File: src/rtl/axis_fifo.sv
// axis_fifo: first-word-fall-through stream FIFO with occupancy count.
// A word pushed on one edge is presented at the head after that edge.
// Ready, valid and head data decode only registered state, so there is
// no combinational path from any input to any output.
// Optional feature: define AXIS_FIFO_OVF_EN to build the sticky overflow
// flag; without it ovf is tied to 0 and no overflow register exists.
module axis_fifo #(
  parameter int WIDTH = 32,
  parameter int DEPTH = 16
) (
  input  logic                     aclk,
  input  logic                     areset,
  input  logic [WIDTH-1:0]         s_axis_wdata,
  input  logic                     s_axis_wvalid,
  output logic                     s_axis_wready,
  output logic [WIDTH-1:0]         m_axis_wdata,
  output logic                     m_axis_wvalid,
  input  logic                     m_axis_wready,
  output logic [$clog2(DEPTH):0]   count,
  input  logic                     ovf_clr,
  output logic                     ovf
);

  localparam int AW = $clog2(DEPTH);
  localparam int CW = AW + 1;
  localparam logic [CW-1:0] FULL_CNT = CW'(DEPTH);
  localparam logic [CW-1:0] ZERO_CNT = {CW{1'b0}};
  localparam logic [AW-1:0] ZERO_PTR = {AW{1'b0}};
  localparam logic [AW-1:0] ONE_PTR  = AW'(1);
  localparam logic [CW-1:0] ONE_CNT  = CW'(1);

  logic [WIDTH-1:0] mem_q [DEPTH];
  logic [AW-1:0]    wr_ptr_q, wr_ptr_d;
  logic [AW-1:0]    rd_ptr_q, rd_ptr_d;
  logic [CW-1:0]    count_q, count_d;
  logic             full_s;
  logic             empty_s;
  logic             push_s;
  logic             pop_s;

  // Handshake decode: accept only when not full, present only when not empty.
  always_comb begin
    full_s  = (count_q == FULL_CNT);
    empty_s = (count_q == ZERO_CNT);
    push_s  = s_axis_wvalid && !full_s;
    pop_s   = m_axis_wready && !empty_s;
  end

  // Next-state for pointers and occupancy; pointers wrap naturally at DEPTH.
  always_comb begin
    wr_ptr_d = wr_ptr_q;
    rd_ptr_d = rd_ptr_q;
    count_d  = count_q;
    if (push_s) begin
      wr_ptr_d = wr_ptr_q + ONE_PTR;
    end else begin
      wr_ptr_d = wr_ptr_q;
    end
    if (pop_s) begin
      rd_ptr_d = rd_ptr_q + ONE_PTR;
    end else begin
      rd_ptr_d = rd_ptr_q;
    end
    case ({push_s, pop_s})
      2'b10:   count_d = count_q + ONE_CNT;
      2'b01:   count_d = count_q - ONE_CNT;
      default: count_d = count_q;
    endcase
  end

  // Pointer and occupancy registers with synchronous reset.
  always_ff @(posedge aclk) begin
    if (areset) begin
      wr_ptr_q <= ZERO_PTR;
      rd_ptr_q <= ZERO_PTR;
      count_q  <= ZERO_CNT;
    end else begin
      wr_ptr_q <= wr_ptr_d;
      rd_ptr_q <= rd_ptr_d;
      count_q  <= count_d;
    end
  end

  // Storage write; contents are intentionally left unreset.
  always_ff @(posedge aclk) begin
    if (push_s && !areset) begin
      mem_q[wr_ptr_q] <= s_axis_wdata;
    end
  end

  assign s_axis_wready = !full_s;
  assign m_axis_wvalid = !empty_s;
  assign m_axis_wdata  = mem_q[rd_ptr_q];
  assign count         = count_q;

`ifdef AXIS_FIFO_OVF_EN
  logic ovf_q, ovf_d;

  // Sticky overflow: a write attempt while full sets it, set beats clear.
  always_comb begin
    ovf_d = ovf_q;
    if (s_axis_wvalid && full_s) begin
      ovf_d = 1'b1;
    end else if (ovf_clr) begin
      ovf_d = 1'b0;
    end else begin
      ovf_d = ovf_q;
    end
  end

  // Overflow flag register with synchronous reset.
  always_ff @(posedge aclk) begin
    if (areset) begin
      ovf_q <= 1'b0;
    end else begin
      ovf_q <= ovf_d;
    end
  end

  assign ovf = ovf_q;
`else
  logic unused_ovf_clr_s;
  assign unused_ovf_clr_s = ovf_clr;
  assign ovf = 1'b0;
`endif

endmodule
File: config.mk
export PLATFORM = asap7
export DESIGN_NAME = axis_fifo
export DESIGN_NICKNAME = d
export VERILOG_FILES = /design/src/rtl/axis_fifo.sv
export SDC_FILE = /design/constraint.sdc
export NUM_CORES = 1
export LEC_CHECK = 0
export BUFFER_PORTS_ARGS = -buffer_cell BUFx2_ASAP7_75t_R
export CORE_MARGIN = 1.2
export CORE_UTILIZATION = 60
export CORNER = TC
export CTS_BUF_LIST = BUFx8_ASAP7_75t_R
export DETAILED_ROUTE_END_ITERATION = 12
export PLACE_DENSITY_LB_ADDON = 0.1
export SYNTH_ARGS = -nofsm -noshare
export SYNTH_HDL_FRONTEND = slang
export SYNTH_SLANG_ARGS = --single-unit
File: constraint.sdc
# times in ps, capacitances in fF
create_clock -name aclk -period 1120 [get_ports aclk]
set_input_delay 56 -clock aclk [delete_from_list [all_inputs] [get_ports aclk]]
set_output_delay 56 -clock aclk [all_outputs]
set_load 1 [all_outputs]
# After elaboration in Yosys (flattened, before gate mapping)
# Memory sizes are Yosys's and may differ from the RTL's. A register that Yosys moved wholly into a read port is not among the register bits.
# Cells that the tools add are included.
# totals
n_memories	1
input_bits	37
latch_bits	0
regBits	13
word_cells	24
mem_bits_ro	0
ramBits	512
output_inout_bits	40
# mem_list
memory	depth	width	read_ports	rd_ports_with_merged_regs	wr	line	text
mem_q	16	32	1	1	1	32	logic [WIDTH-1:0] mem_q [DEPTH];
# classes
n_mux	5
n_bitwise	0
shifts	0
n_lt_le_gt_ge	0
n_eq_ne	3
mul	0
reduce_logical	8
add_sub_neg	4
div_mod_pow	0
# op_table
operator	n
$pmux 5 s2	1
$add 4x1->4 const B	2
$mux 4	2
$add 5x1->5 const B	1
$eq 5x5->1 const B	1
$logic_not 5->1	1
$sub 5x1->5 const B	1
$logic_and 1x1->1	3
$logic_not 1->1	3
$eq 2x1->1 const B	1
$eq 2x2->1 const B	1
$mux 1	2
$reduce_bool 2->1	1

# Depth between registers and ports, before layout
# Gate-level depths: netlist of run 1.
# depth
depth_word	6
mapped_depth	12
depth_no_buf	11

# Worst setup path after synthesis of run 1
# No wires, ideal clock.
# synth_timing
path_kind	flip-flop to flip-flop
start	register count_q[4] (netlist: count[4])
end	register count_q[3] (netlist: count[3])
synth_period_minus_slack_ps	389.9
arrival_ps	372.6
required_ps	1102.7
path_buffers	0
path_slack_ps	730.1
stages_incl_launch_ff	12
path_cell_list	DFFHQNx1 > AND5x1 > OR2x2 > NOR2x1 > FAx1 > INVx1 > FAx1 > NAND2x1 > OA221x2 > AO31x2 > XNOR2x2 > AND2x2
# synth_between
elab_chain_len	5
word_cells_on_any_way	10
# synth_rtl
item	line	text
start: declaration	35	logic [CW-1:0] count_q, count_d;
start signal: assignment	80	count_q <= count_d;
$eq 5x5->1 / $logic_not 5->1 (equally long branches)	43, 44	
$logic_not 1->1 (on tied branches)	45, 46	
$logic_and 1x1->1 (on tied branches)	45, 46	
$eq 2x1->1 / $eq 2x2->1 (equally long branches)	64	case ({push_s, pop_s})
$pmux 5 s2 / $reduce_bool 2->1 (equally long branches)	-	
# Several ways; a longest one is shown, not always the timed one.
# A chain may end at the register's enable or synchronous reset.

==> metrics list, run 1 <==
- After detailed routing, the average wire length per cell comes to 2.54 um.
* Topmost layer with routed signal wires: M5
* Initial core utilization: 60.7%
* Setup Crit Path Kind: reg -> out
- After detailed routing, the number of vias per cell comes to 7.92.
- DRC violations left: 0
- The cell count after synthesis came out at 2870.
- Counting every net in the synthesized netlist gives 2909.
- Slew Limit Headroom: -2.64%
- Transition at the pin with the smallest max-transition slack: 328 ps
- Clock tree synthesis inserted a total of 67 buffers.
* Standard-cell rows: 91
* CTS H-tree lvls: 3
- Across the VDD grid, the largest voltage drop is 1.36 mV.
- In this run the remaining antenna-violating nets after routing total 0.
- For the worst setup path, the data required time is 1064 ps.
- Final count of hold timing violations: 0
* Detailed-routed wire length on M4: 610 um
- For this run, the number of Yosys warnings is 1.
- Number of buffers inserted by port buffering: 74
- The region available for standard cell placement spans 608 um2.
* Maximum number of pins on one net before global-route repair: 145
- Cell at the root of the clock tree: BUFx8
- The number of global-route vias before repair is 21567.
- Clock skew on the completed layout was measured at 6.25 ps.
- X dimension of the die: 27.2 um
- Height of the die: 27.2 um
- At the end of routability-driven placement, the weighted congestion stood at 0.544.
* Clock Path Buffers: 3
- Number of nets in the finished design: 2827
- Antenna Cells: 0
- Period utilisation layout: 64.8%
- Pin placement for this block handled 77 I/O pins.
* Wire length on M2: 2.90 mm
* Worst-case setup margin in the final layout: 394 ps
* Post-CTS setup-driven buffer insertion count: 0
- Sequential elements use 41.8% of the synthesized area.
* Post-Synthesis Cell Area: 369 um2
- Total power density per cell area: 5010 mW/mm2
* Via count: 23870
- Number of pins exceeding their max-slew limit in the final report: 34
* Signed area change from the synthesized netlist to the final layout: 0.0830%
* Synthesized area divided by synthesized cell count: 0.128 um2
- Die area: 739 um2
* Global router's overall resource usage: 12.4%
* Biggest area contributors in the synthesized netlist: DFFHQNx1 (42%), NOR2x1 (9.2%), NAND2x1 (7.8%), AO21x1 (7.6%), OA211x2 (7.2%)
- Number of fillers in the final layout: 3223
- Post-CTS Resized: 0
- Clock latency at the later pin of the worst-skew pair: 89 ps
* Clk pin slew, worst setup/hold paths: 15 ps
- The number of different library cells used by synthesis comes to 36.
- Critical path capture point type: output pin
* Violated checks: slew limit
- Of all nets on the critical path, the largest fanout is 118.
- Setup total negative slack: 0 ps
- Data arrival time at the worst-slack endpoint: 670 ps
- The worst setup path is launched from a flip-flop.
- Maximum clock frequency: 1.38 GHz
- Setup repair after global routing missed its margin: no
- Wire segments on M3 add up to 3.90 mm in the final route.
* Count of clock tree sinks: 529
- Of the cells placed in the final design, the portion with a size suffix greater than 1 is 29.5%.
- Post-synth top area cell: DFFHQNx1
* Post-DP HPWL: 4.06 mm
- The tool flagged a number of max-cap violations equal to 0.
- Before antenna repair, the detailed router went through 4 iterations.
- Aggregate global routing overflow: 0
- Fraction of post-synthesis cell area in the top cell type by area: 41.8%
- Register bit total from synthesis: 529
- Leakage power: 338 nW
- For this block, the initial DRC count from the detailed router was 510.
- The first global-routing pass estimated 11.6 mm of wire.
* Type of the worst min-delay path: in -> reg
- Final setup violation count: 0
- Post-placement worst setup slack: 555 ps
* CTS tree: done
- Final critical-path required period: 726 ps
* Wire length reported by the detailed router: 7.65 mm
- The flow ran to the end, but the final reports show violations.
layer usage:
layer,vias up,track usage (%)
M1,9299,-
M2,13238,27.9
M3,1178,26.8
M4,155,2.33
M5,0,2.80
M6,0,0
M7,-,0
sequential cells by signal, indices dropped and copies added, names as in the netlist, named ones only:
name	flops
wr_ptr_q	4
mem_q	512
count	5
rd_ptr_q	4
cell type report:
cell class,count,area (um2),share of cell area (%)
clock buffers,74,12.9,3.51
clock inverters,39,1.95,0.530
inverters,247,10.9,2.95
multi-input cells,1837,175,47.5
flip-flops and latches,529,154,41.8
well taps,182,5.31,1.44
tie cells,1,0.0437,0.0119
repair buffers,105,8.37,2.27
critical path: stages, from the launching register on:
cell      delay, ps
DFFHQNx3        120
BUFx3            86
BUFx6f           68
OA211x2         106
OA21x2           28
AO21x1           22
AO21x1           25
BUFx2            23
logic make-up (layout without fill, tap and decap cells):
| family | Yosys count | after routing | share of synthesized area, % |
|---|---|---|---|
| AO/OA/AOI/OAI | 941 | 941 | 25.9 |
| AND/OR/NAND/NOR | 889 | 889 | 21.3 |
| flip-flops | 529 | 529 | 41.8 |
| buffers and inverters | 503 | 465 | 10.6 |
| XOR/XNOR | 5 | 5 | 0.218 |
| adder cells (fa/ha/maj) | 2 | 2 | 0.111 |
| other | 1 | 1 | 0.0119 |
path summary, 6_finish.rpt:
path	cells after the start	to	from	slack [ps]
setup reg to reg	7	mem_q[11][30]	count[1]	639
hold / removal	2	mem_q[11][22]	s_axis_wdata[22]	11
setup / recovery	7	m_axis_wdata[17]	flip-flop	394
hold reg to reg	2	mem_q[1][12]	mem_q[1][12]	66
cell usage after synthesis:
master	n
AND2x2	7
AND2x4	2
AND3x1	43
AND4x1	3
AND4x2	5
AND5x1	1
AO21x1	320
AO21x2	196
AO221x1	1
AO31x2	1
AOI211x1	1
AOI21x1	2
BUFx12f	37
BUFx2	147
BUFx3	41
BUFx4f	5
BUFx6f	26
DFFHQNx1	529
FAx1	2
INVx1	244
INVx2	3
NAND2x1	330
NAND3x1	1
NOR2x1	386
NOR3x1	1
OA211x2	227
OA21x2	160
OA221x2	1
OAI21x1	32
OR2x2	35
OR3x1	70
OR4x1	4
OR5x1	1
TIELOx1	1
XNOR2x2	4
XOR2x2	1
stage by stage:
step                hold WS [ps]  utilization [%]  instances  total power [mW]  area (um2)
floorplan                   50.7                -       2870              1.36         369
global placement            65.3             58.2       2899              1.42         354
detailed placement          65.3             58.2       2899              1.43         354
CTS                         4.46             60.7       3014              1.85         369
global route                3.75             60.7       3014              1.91         369
finish                      10.6             60.7       3014              1.85         369
where the power goes:
part | internal, mW | switching (mW)
Sequential | 0.725 | 0.0767
Clock | 0.230 | 0.199
Combinational | 0.346 | 0.269
placed cells by master, fill, tap and decap left out, types with 3 or more instances in the layout:
cell      synthesis  routed
DFFHQNx1        529     526
NOR2x1          386     386
NAND2x1         330     330
AO21x1          320     320
INVx1           244     272
OA211x2         227     227
AO21x2          196     196
OA21x2          160     160
BUFx2           147      76
BUFx8             0      74
OR3x1            70      70
AND3x1           43      43
OR2x2            35      35
OAI21x1          32      32
BUFx3            41      24
AND2x2            7       7
INVx3             0       7
INVx2             3       6
AND4x2            5       5
BUFx6f           26       5
OR4x1             4       4
XNOR2x2           4       4
AND4x1            3       3
repair_timing:
item,in CTS,in global routing
endpoints found under the hold margin,1,0
hold buffers,2,0
setup endpoints to repair,0,0
Note: power is estimated with default switching activity, not from simulation.
==> run 2: changes to the inputs <==
--- a/config.mk
+++ b/config.mk
@@ -7,7 +7,7 @@
 export LEC_CHECK = 0
 export BUFFER_PORTS_ARGS = -buffer_cell BUFx2_ASAP7_75t_R
 export CORE_MARGIN = 1.2
-export CORE_UTILIZATION = 60
+export CORE_UTILIZATION = 58
 export CORNER = TC
 export CTS_BUF_LIST = BUFx8_ASAP7_75t_R
 export DETAILED_ROUTE_END_ITERATION = 12
==> constraint.sdc (replaced) <==
# times in ps, capacitances in fF
create_clock -name aclk -period 640 [get_ports aclk]
set_input_delay 32 -clock aclk [delete_from_list [all_inputs] [get_ports aclk]]
set_output_delay 32 -clock aclk [all_outputs]
set_load 1 [all_outputs]
==> run 2 against run 1 <==
  * The run still ends with slew limit unresolved
  * Global-route usage is 0.48 points lower
  * Combinational power is 79% higher
  * Die area is 3.1% higher
  * Utilization is 0.61 points lower
  * Sequential power is 75% higher
  * Total power is 78% higher
  * Critical path type unchanged
==> metrics list, run 2 (same netlist as run 1, synthesis figures left out) <==
- For this design, the CTS-stage hold fixing added 38 buffers.
- Floorplan core area: 625 um2
* Number of buffers inserted by port buffering: 74
- Number of nets in the finished design: 2870
- Aggregate global routing overflow: 0
* Non-filler cells, final: 3109
- Maximum number of pins on one net before global-route repair: 174
* DRC violations left: 0
- Top cell by count, worst path: AO21x1
- Number of top-level pins: 77
- Type of the worst min-delay path: in -> reg
* Leakage power: 347 nW
- Counting tap cells, the placed design contains a total of 2954 instances.
- Post-placement worst setup slack: 185 ps
- After filler insertion, the fill cell instance count of the layout stands at 3270.
* Post-DP HPWL: 4.14 mm
- In the post-route analysis, the smallest setup slack over all paths is 36.0 ps.
* Routed wire per std cell: 2.46 um
- Slew Limit Headroom: -2.08%
* Period utilisation layout: 94.4%
- In this run, the number of DRC markers left after iteration 0 of detailed routing was 554.
- CTS tree: done
* Transition at the pin with the smallest max-transition slack: 327 ps
- Detailed Routing Iterations Pass 1: 4
* Antenna Cells: 0
- After clock tree synthesis, the repair step resized 0 gates.
* Clock skew after layout: 5.68 ps
- In the final timing run, aggregate negative setup slack is 0 ps.
- Derived from the worst setup path, the maximum achievable clock frequency is 1.66 GHz.
* Setup Crit Path Kind: reg -> out
- Clk pin slew, worst setup/hold paths: 15 ps
- The routed layout has 24411 vias.
- X dimension of the die: 27.6 um
- Standard-cell rows: 92
* Data arrival time at the worst-slack endpoint: 572 ps
* Number of maximum-capacitance constraint violations: 0
- Setup crit start kind: flip-flop
* Cell at the root of the clock tree: BUFx8
* Vias per Instance: 7.85
- The checks that failed: slew limit.
- Family with the most delay on the worst path: compound AO/OA/AOI/OAI gates
- In the layout the commonest cells are DFFHQNx1 (526), NOR2x1 (386), NAND2x1 (330), AO21x1 (320), INVx1 (268).
- For this run, the share of the core covered by cells in the final layout is 60.1%.
* Count of clock tree sinks: 529
- Post-CTS setup-driven buffer insertion count: 0
- Routability-driven placement finished with a final weighted congestion of 0.549.
- Number of pins exceeding their max-slew limit in the final report: 22
* Wire length on M2: 3.00 mm
- CTS H-tree lvls: 3
- Top reg by flops: mem_q
* Critical path capture point type: output pin
- CTS buffer count: 67
- In this run the worst path has a maximum fanout of 88.
- For this design the ratio of total power to cell area is 8740 mW/mm2.
* Number of antenna-violating nets in the routed design: 0
- Clock latency at the later pin of the worst-skew pair: 89 ps
- The register with the most flip-flops in the layout has 512 of them.
- Relative to the synthesized area, the layout overhead comes to 1.91%.
- VDD sags by at most 2.64 mV.
- Setup repair after global routing left no endpoint under its margin.
- Wire length reported by the detailed router: 7.65 mm
- The number of global-route vias before repair was 22089.
- The detailed router used layers up to and including M5.
- Routed wire length on M3: 3.84 mm
- Initial core utilization: 59.0%
- Height of the die: 27.6 um
- Global routing used 11.9% of the available tracks.
- Detailed-routed wire length on M4: 612 um
- The finished cells cover 376 um2.
- Final setup violation count: 0
* Final count of hold timing violations: 0
- The library cell used most frequently in the layout, excluding fill and tap cells, is DFFHQNx1.
- Final Power: 3.28 mW
- Final critical-path required period: 604 ps
- The die covers 762 um2.
- The number of buffers and inverters on the critical path is 3.
* Clock Path Buffers: 3
* Ordered list of cells on the worst path: BUFx10 -> BUFx24 -> OA211x2 -> OA21x2 -> AO21x1 -> AO21x1 -> BUFx2
- Share of layout cells above drive strength 1: 30.8%
- On the worst path, the slowest cell contributes a delay of 106 ps.
- Post-place instance area: 357 um2
- Cell with the largest stage delay on the worst path: DFFHQNx3
- Tightest hold margin: 5.00 ps
- The run finished, with violations left.
- The first global-routing pass estimated 11.7 mm of wire.
- For the worst setup path, the data required time is 608 ps.
## run 2: layout make-up
type                            instances  area, um2  area share [%]
Clock buffer                           80       14.0            3.73
Tap cell                              231       6.74            1.79
Inverter                              247       10.9            2.90
Tie cell                                1     0.0437          0.0116
Clock inverter                         36       1.88           0.501
Sequential cell                       529        154            41.1
Multi-Input combinational cell       1837        175            46.6
Timing Repair Buffer                  148       12.7            3.38
## run 2: worst paths after layout
path                         start          endpoint  slack (ps)  cells after the start
setup / recovery         flip-flop  m_axis_wdata[30]          36                      7
hold / removal    s_axis_wdata[24]      mem_q[2][24]           5                      3
setup reg to reg          count[2]      mem_q[4][23]         202                      6
hold reg to reg       mem_q[1][22]      mem_q[1][22]          66                      2
## run 2: report_power, final
group          switching (mW)  leakage (nW)  total, mW  internal (mW)
registers               0.129           116       1.40           1.27
clock network           0.353          20.6      0.787          0.434
logic                   0.480           210       1.10          0.617
## run 2: routing by layer
metal	track usage [%]	vias to the layer above
M7	0	-
M6	0	0
M5	2.38	0
M4	2.07	160
M3	25.4	1210
M2	27.7	13654
M1	-	9387
## run 2: worst min-delay path: stages
cell,delay (ps)
BUFx2,16
BUFx2,31
AO21x1,29
==> run 3: changes to the inputs <==
--- a/config.mk
+++ b/config.mk
@@ -12,6 +12,7 @@
 export CTS_BUF_LIST = BUFx8_ASAP7_75t_R
 export DETAILED_ROUTE_END_ITERATION = 12
 export PLACE_DENSITY_LB_ADDON = 0.1
+export RECOVER_POWER = 25
 export SYNTH_ARGS = -nofsm -noshare
 export SYNTH_HDL_FRONTEND = slang
 export SYNTH_SLANG_ARGS = --single-unit
==> run 3 against run 2 <==
  * The flow still finishes with violations (slew limit)
  * Total power barely moved
  * Critical path depth unchanged
  * Sequential cell count unchanged
  * Combinational power about the same
  * Register-to-register slack lost 78 ps
  * Via count about the same
  * Largest power group unchanged
  * Critical path type unchanged
  * Fmax increased by 0.76%
  * Sequential share of layout area about the same
  * Global-route usage unchanged
==> metrics list, run 3 (same netlist as run 1, synthesis figures left out) <==
* DRC violations left: 0
- Via count of the first global-routing pass: 22089
* Starting DRC count in detailed routing: 567
- The die covers 762 um2.
- The initial utilization of the core area, before any placement, comes to 59.0%.
- The tool flagged a number of max-cap violations equal to 0.
- Vias per Instance: 7.85
- Input and output buffers added on the ports amount to 74.
* Most frequent standard cell in the layout excluding fill and tap cells: DFFHQNx1
- Net switching is 29.3% of the power.
- Post-DP HPWL: 4.14 mm
- Transition at the pin with the smallest max-transition slack: 374 ps
- For this run, the total global-route usage over all layers was measured as 11.9%.
* Number of flip-flops in the largest register: 512
- Of the total power, the clock network draws 24.0%.
- The tree built by TritonCTS fans out to 529 sinks.
- Clock Path Buffers: 3
- Wire length reported by the detailed router: 7.65 mm
- CTS buffer count: 67
* Worst path max stage delay: 107 ps
- Comb pwr share: 33.4%
* Number of pins exceeding their max-slew limit in the final report: 223
- Relative to the synthesized area, the layout overhead comes to 1.82%.
- Cell with the largest stage delay on the worst path: DFFHQNx3
* Setup repair after global routing missed its margin: no
- Antenna Cells: 0
- Setup violations remaining at the end of the flow were counted as 0.
- Setup crit start kind: flip-flop
- Maximum number of pins on one net before global-route repair: 174
* CTS tree: done
* Highest-count cells in the layout ignoring fill and taps: DFFHQNx1 (526), NOR2x1 (386), NAND2x1 (330), AO21x1 (320), INVx1 (269)
* Maximum fanout along the worst path: 88
- Switching power: 0.964 mW
* Run status: finished with violations
- Detailed Routing Iterations Pass 1: 4
- The checks that failed: slew limit.
- Standard-cell rows: 92
- Family with the most delay on the worst path: compound AO/OA/AOI/OAI gates
- The analysis attributes to cell leakage a power of 345 nW.
- 77 I/O pins were placed.
- After layout, the worst path uses 93.7% of the clock period.
* Final Power: 3.28 mW
- Post-CTS Resized: 0
- The critical path is of the reg -> out type.
- Of the cells placed in the final design, the portion with a size suffix greater than 1 is 30.5%.
- Total power density per cell area: 8750 mW/mm2
* Setup total negative slack: 0 ps
- Critical Path RT: 608 ps
- Final critical-path required period: 599 ps
- Critical path capture point type: output pin
- Count of buffering cells on the critical path with inverters included: 3
* X dimension of the die: 27.6 um
- The first global-routing pass estimated 11.7 mm of wire.
- Top reg by flops: mem_q
* Number of nets in the finished design: 2870
- The signal on the critical path passes through BUFx10 -> BUFx24 -> OA211x2 -> OA21x2 -> AO21x1 -> AO21x1 -> BUFx2.
- Final count of hold timing violations: 0
- VDD sags by at most 2.47 mV.
- Clk pin slew, worst setup/hold paths: 16 ps
- Cell Int Power: 2.32 mW
- Aggregate global routing overflow: 0
- Data on the critical path arrives at its endpoint at 567 ps.
- RePlAce Congestion: 0.549
* Cell at the root of the clock tree: BUFx8
- Clock skew on the completed layout was measured at 5.65 ps.
* Clock latency at the later pin of the worst-skew pair: 90 ps
* Seq pwr share: 42.6%
- Floorplan core area: 625 um2
- Routed wire per std cell: 2.46 um
- CTS H-tree lvls: 3
- The worst hold path belongs to the class in -> reg.
- Top cell by count, worst path: AO21x1
- In this run the remaining antenna-violating nets after routing total 0.
- Slew Limit Headroom: -16.9%
- Height of the die: 27.6 um
- Maximum clock frequency: 1.67 GHz
- Post-CTS setup-driven buffer insertion count: 0
- Via count: 24407
## run 3: cell types whose count changed in the layout (fill, tap and decap cells not counted), moves of 2 or more
cell	previous run	this run
BUFx2	112	118
AND4x1	3	8
AND4x2	5	0
BUFx3	19	15
BUFx6f	14	12
## run 3: layout make-up
cell class / instances / area, um2
well taps: 231 / 6.74
clock inverters: 36 / 1.88
tie cells: 1 / 0.0437
inverters: 247 / 10.9
repair buffers: 148 / 12.5
flip-flops and latches: 529 / 154
fillers: 3277 / 250
clock buffers: 80 / 14.0
multi-input cells: 1837 / 175
## run 3: power groups by stage
stage	clock network (mW)	registers (mW)	logic (mW)
after floorplan	0	1.41	0.961
after global placement	0	1.43	1.07
after detailed placement	0	1.43	1.08
after CTS	0.793	1.40	1.09
after global routing	0.825	1.41	1.15
final	0.788	1.40	1.10
## run 3: timing repair
action	in CTS	in global routing
hold endpoints to repair	513	0
endpoints found under the setup margin	0	0
hold buffers	38	0
## run 3: worst reg2reg max path, stage by stage, from the launching register on
cell	delay, ps
DFFHQNx1	63
AND4x1	51
AOI21x1	54
AND4x1	183
BUFx3	103
NOR2x1	26
AO21x2	28
## run 3: worst paths after layout
path                         start                to  slack (ps)  depth (start not counted)
hold / removal    s_axis_wdata[24]      mem_q[2][24]           5                          3
setup / recovery         flip-flop  m_axis_wdata[30]          41                          7
hold reg to reg       mem_q[1][22]      mem_q[1][22]          66                          2
setup reg to reg          count[2]      mem_q[4][23]         125                          6
## run 3: metal layers
layer | GRT usage [%] | vias up | part of all wire (%) | wire length [um]
M7 | 0 | - | 0 | 0
M6 | 0 | 0 | 0 | 0
M5 | 2.38 | 0 | 2.6 | 198
M1 | - | 9387 | - | -
M3 | 25.4 | 1275 | 50 | 3820
M2 | 27.7 | 13580 | 39 | 3000
M4 | 2.07 | 165 | 8.4 | 639
## run 3: per-stage QoR
step	cell area [um2]	std cells	setup WS, ps	utilization [%]	hold WS (ps)
6_report	375	3109	40.6	60.0	5.00
5_1_grt	375	3109	9.13	60.0	1.14
4_1_cts	375	3108	87.2	60.0	0.0892
3_5_place_dp	357	2954	185	57.1	51.0
3_3_place_gp	357	2954	193	57.1	50.1
2_1_floorplan	369	2870	250	-	26.7
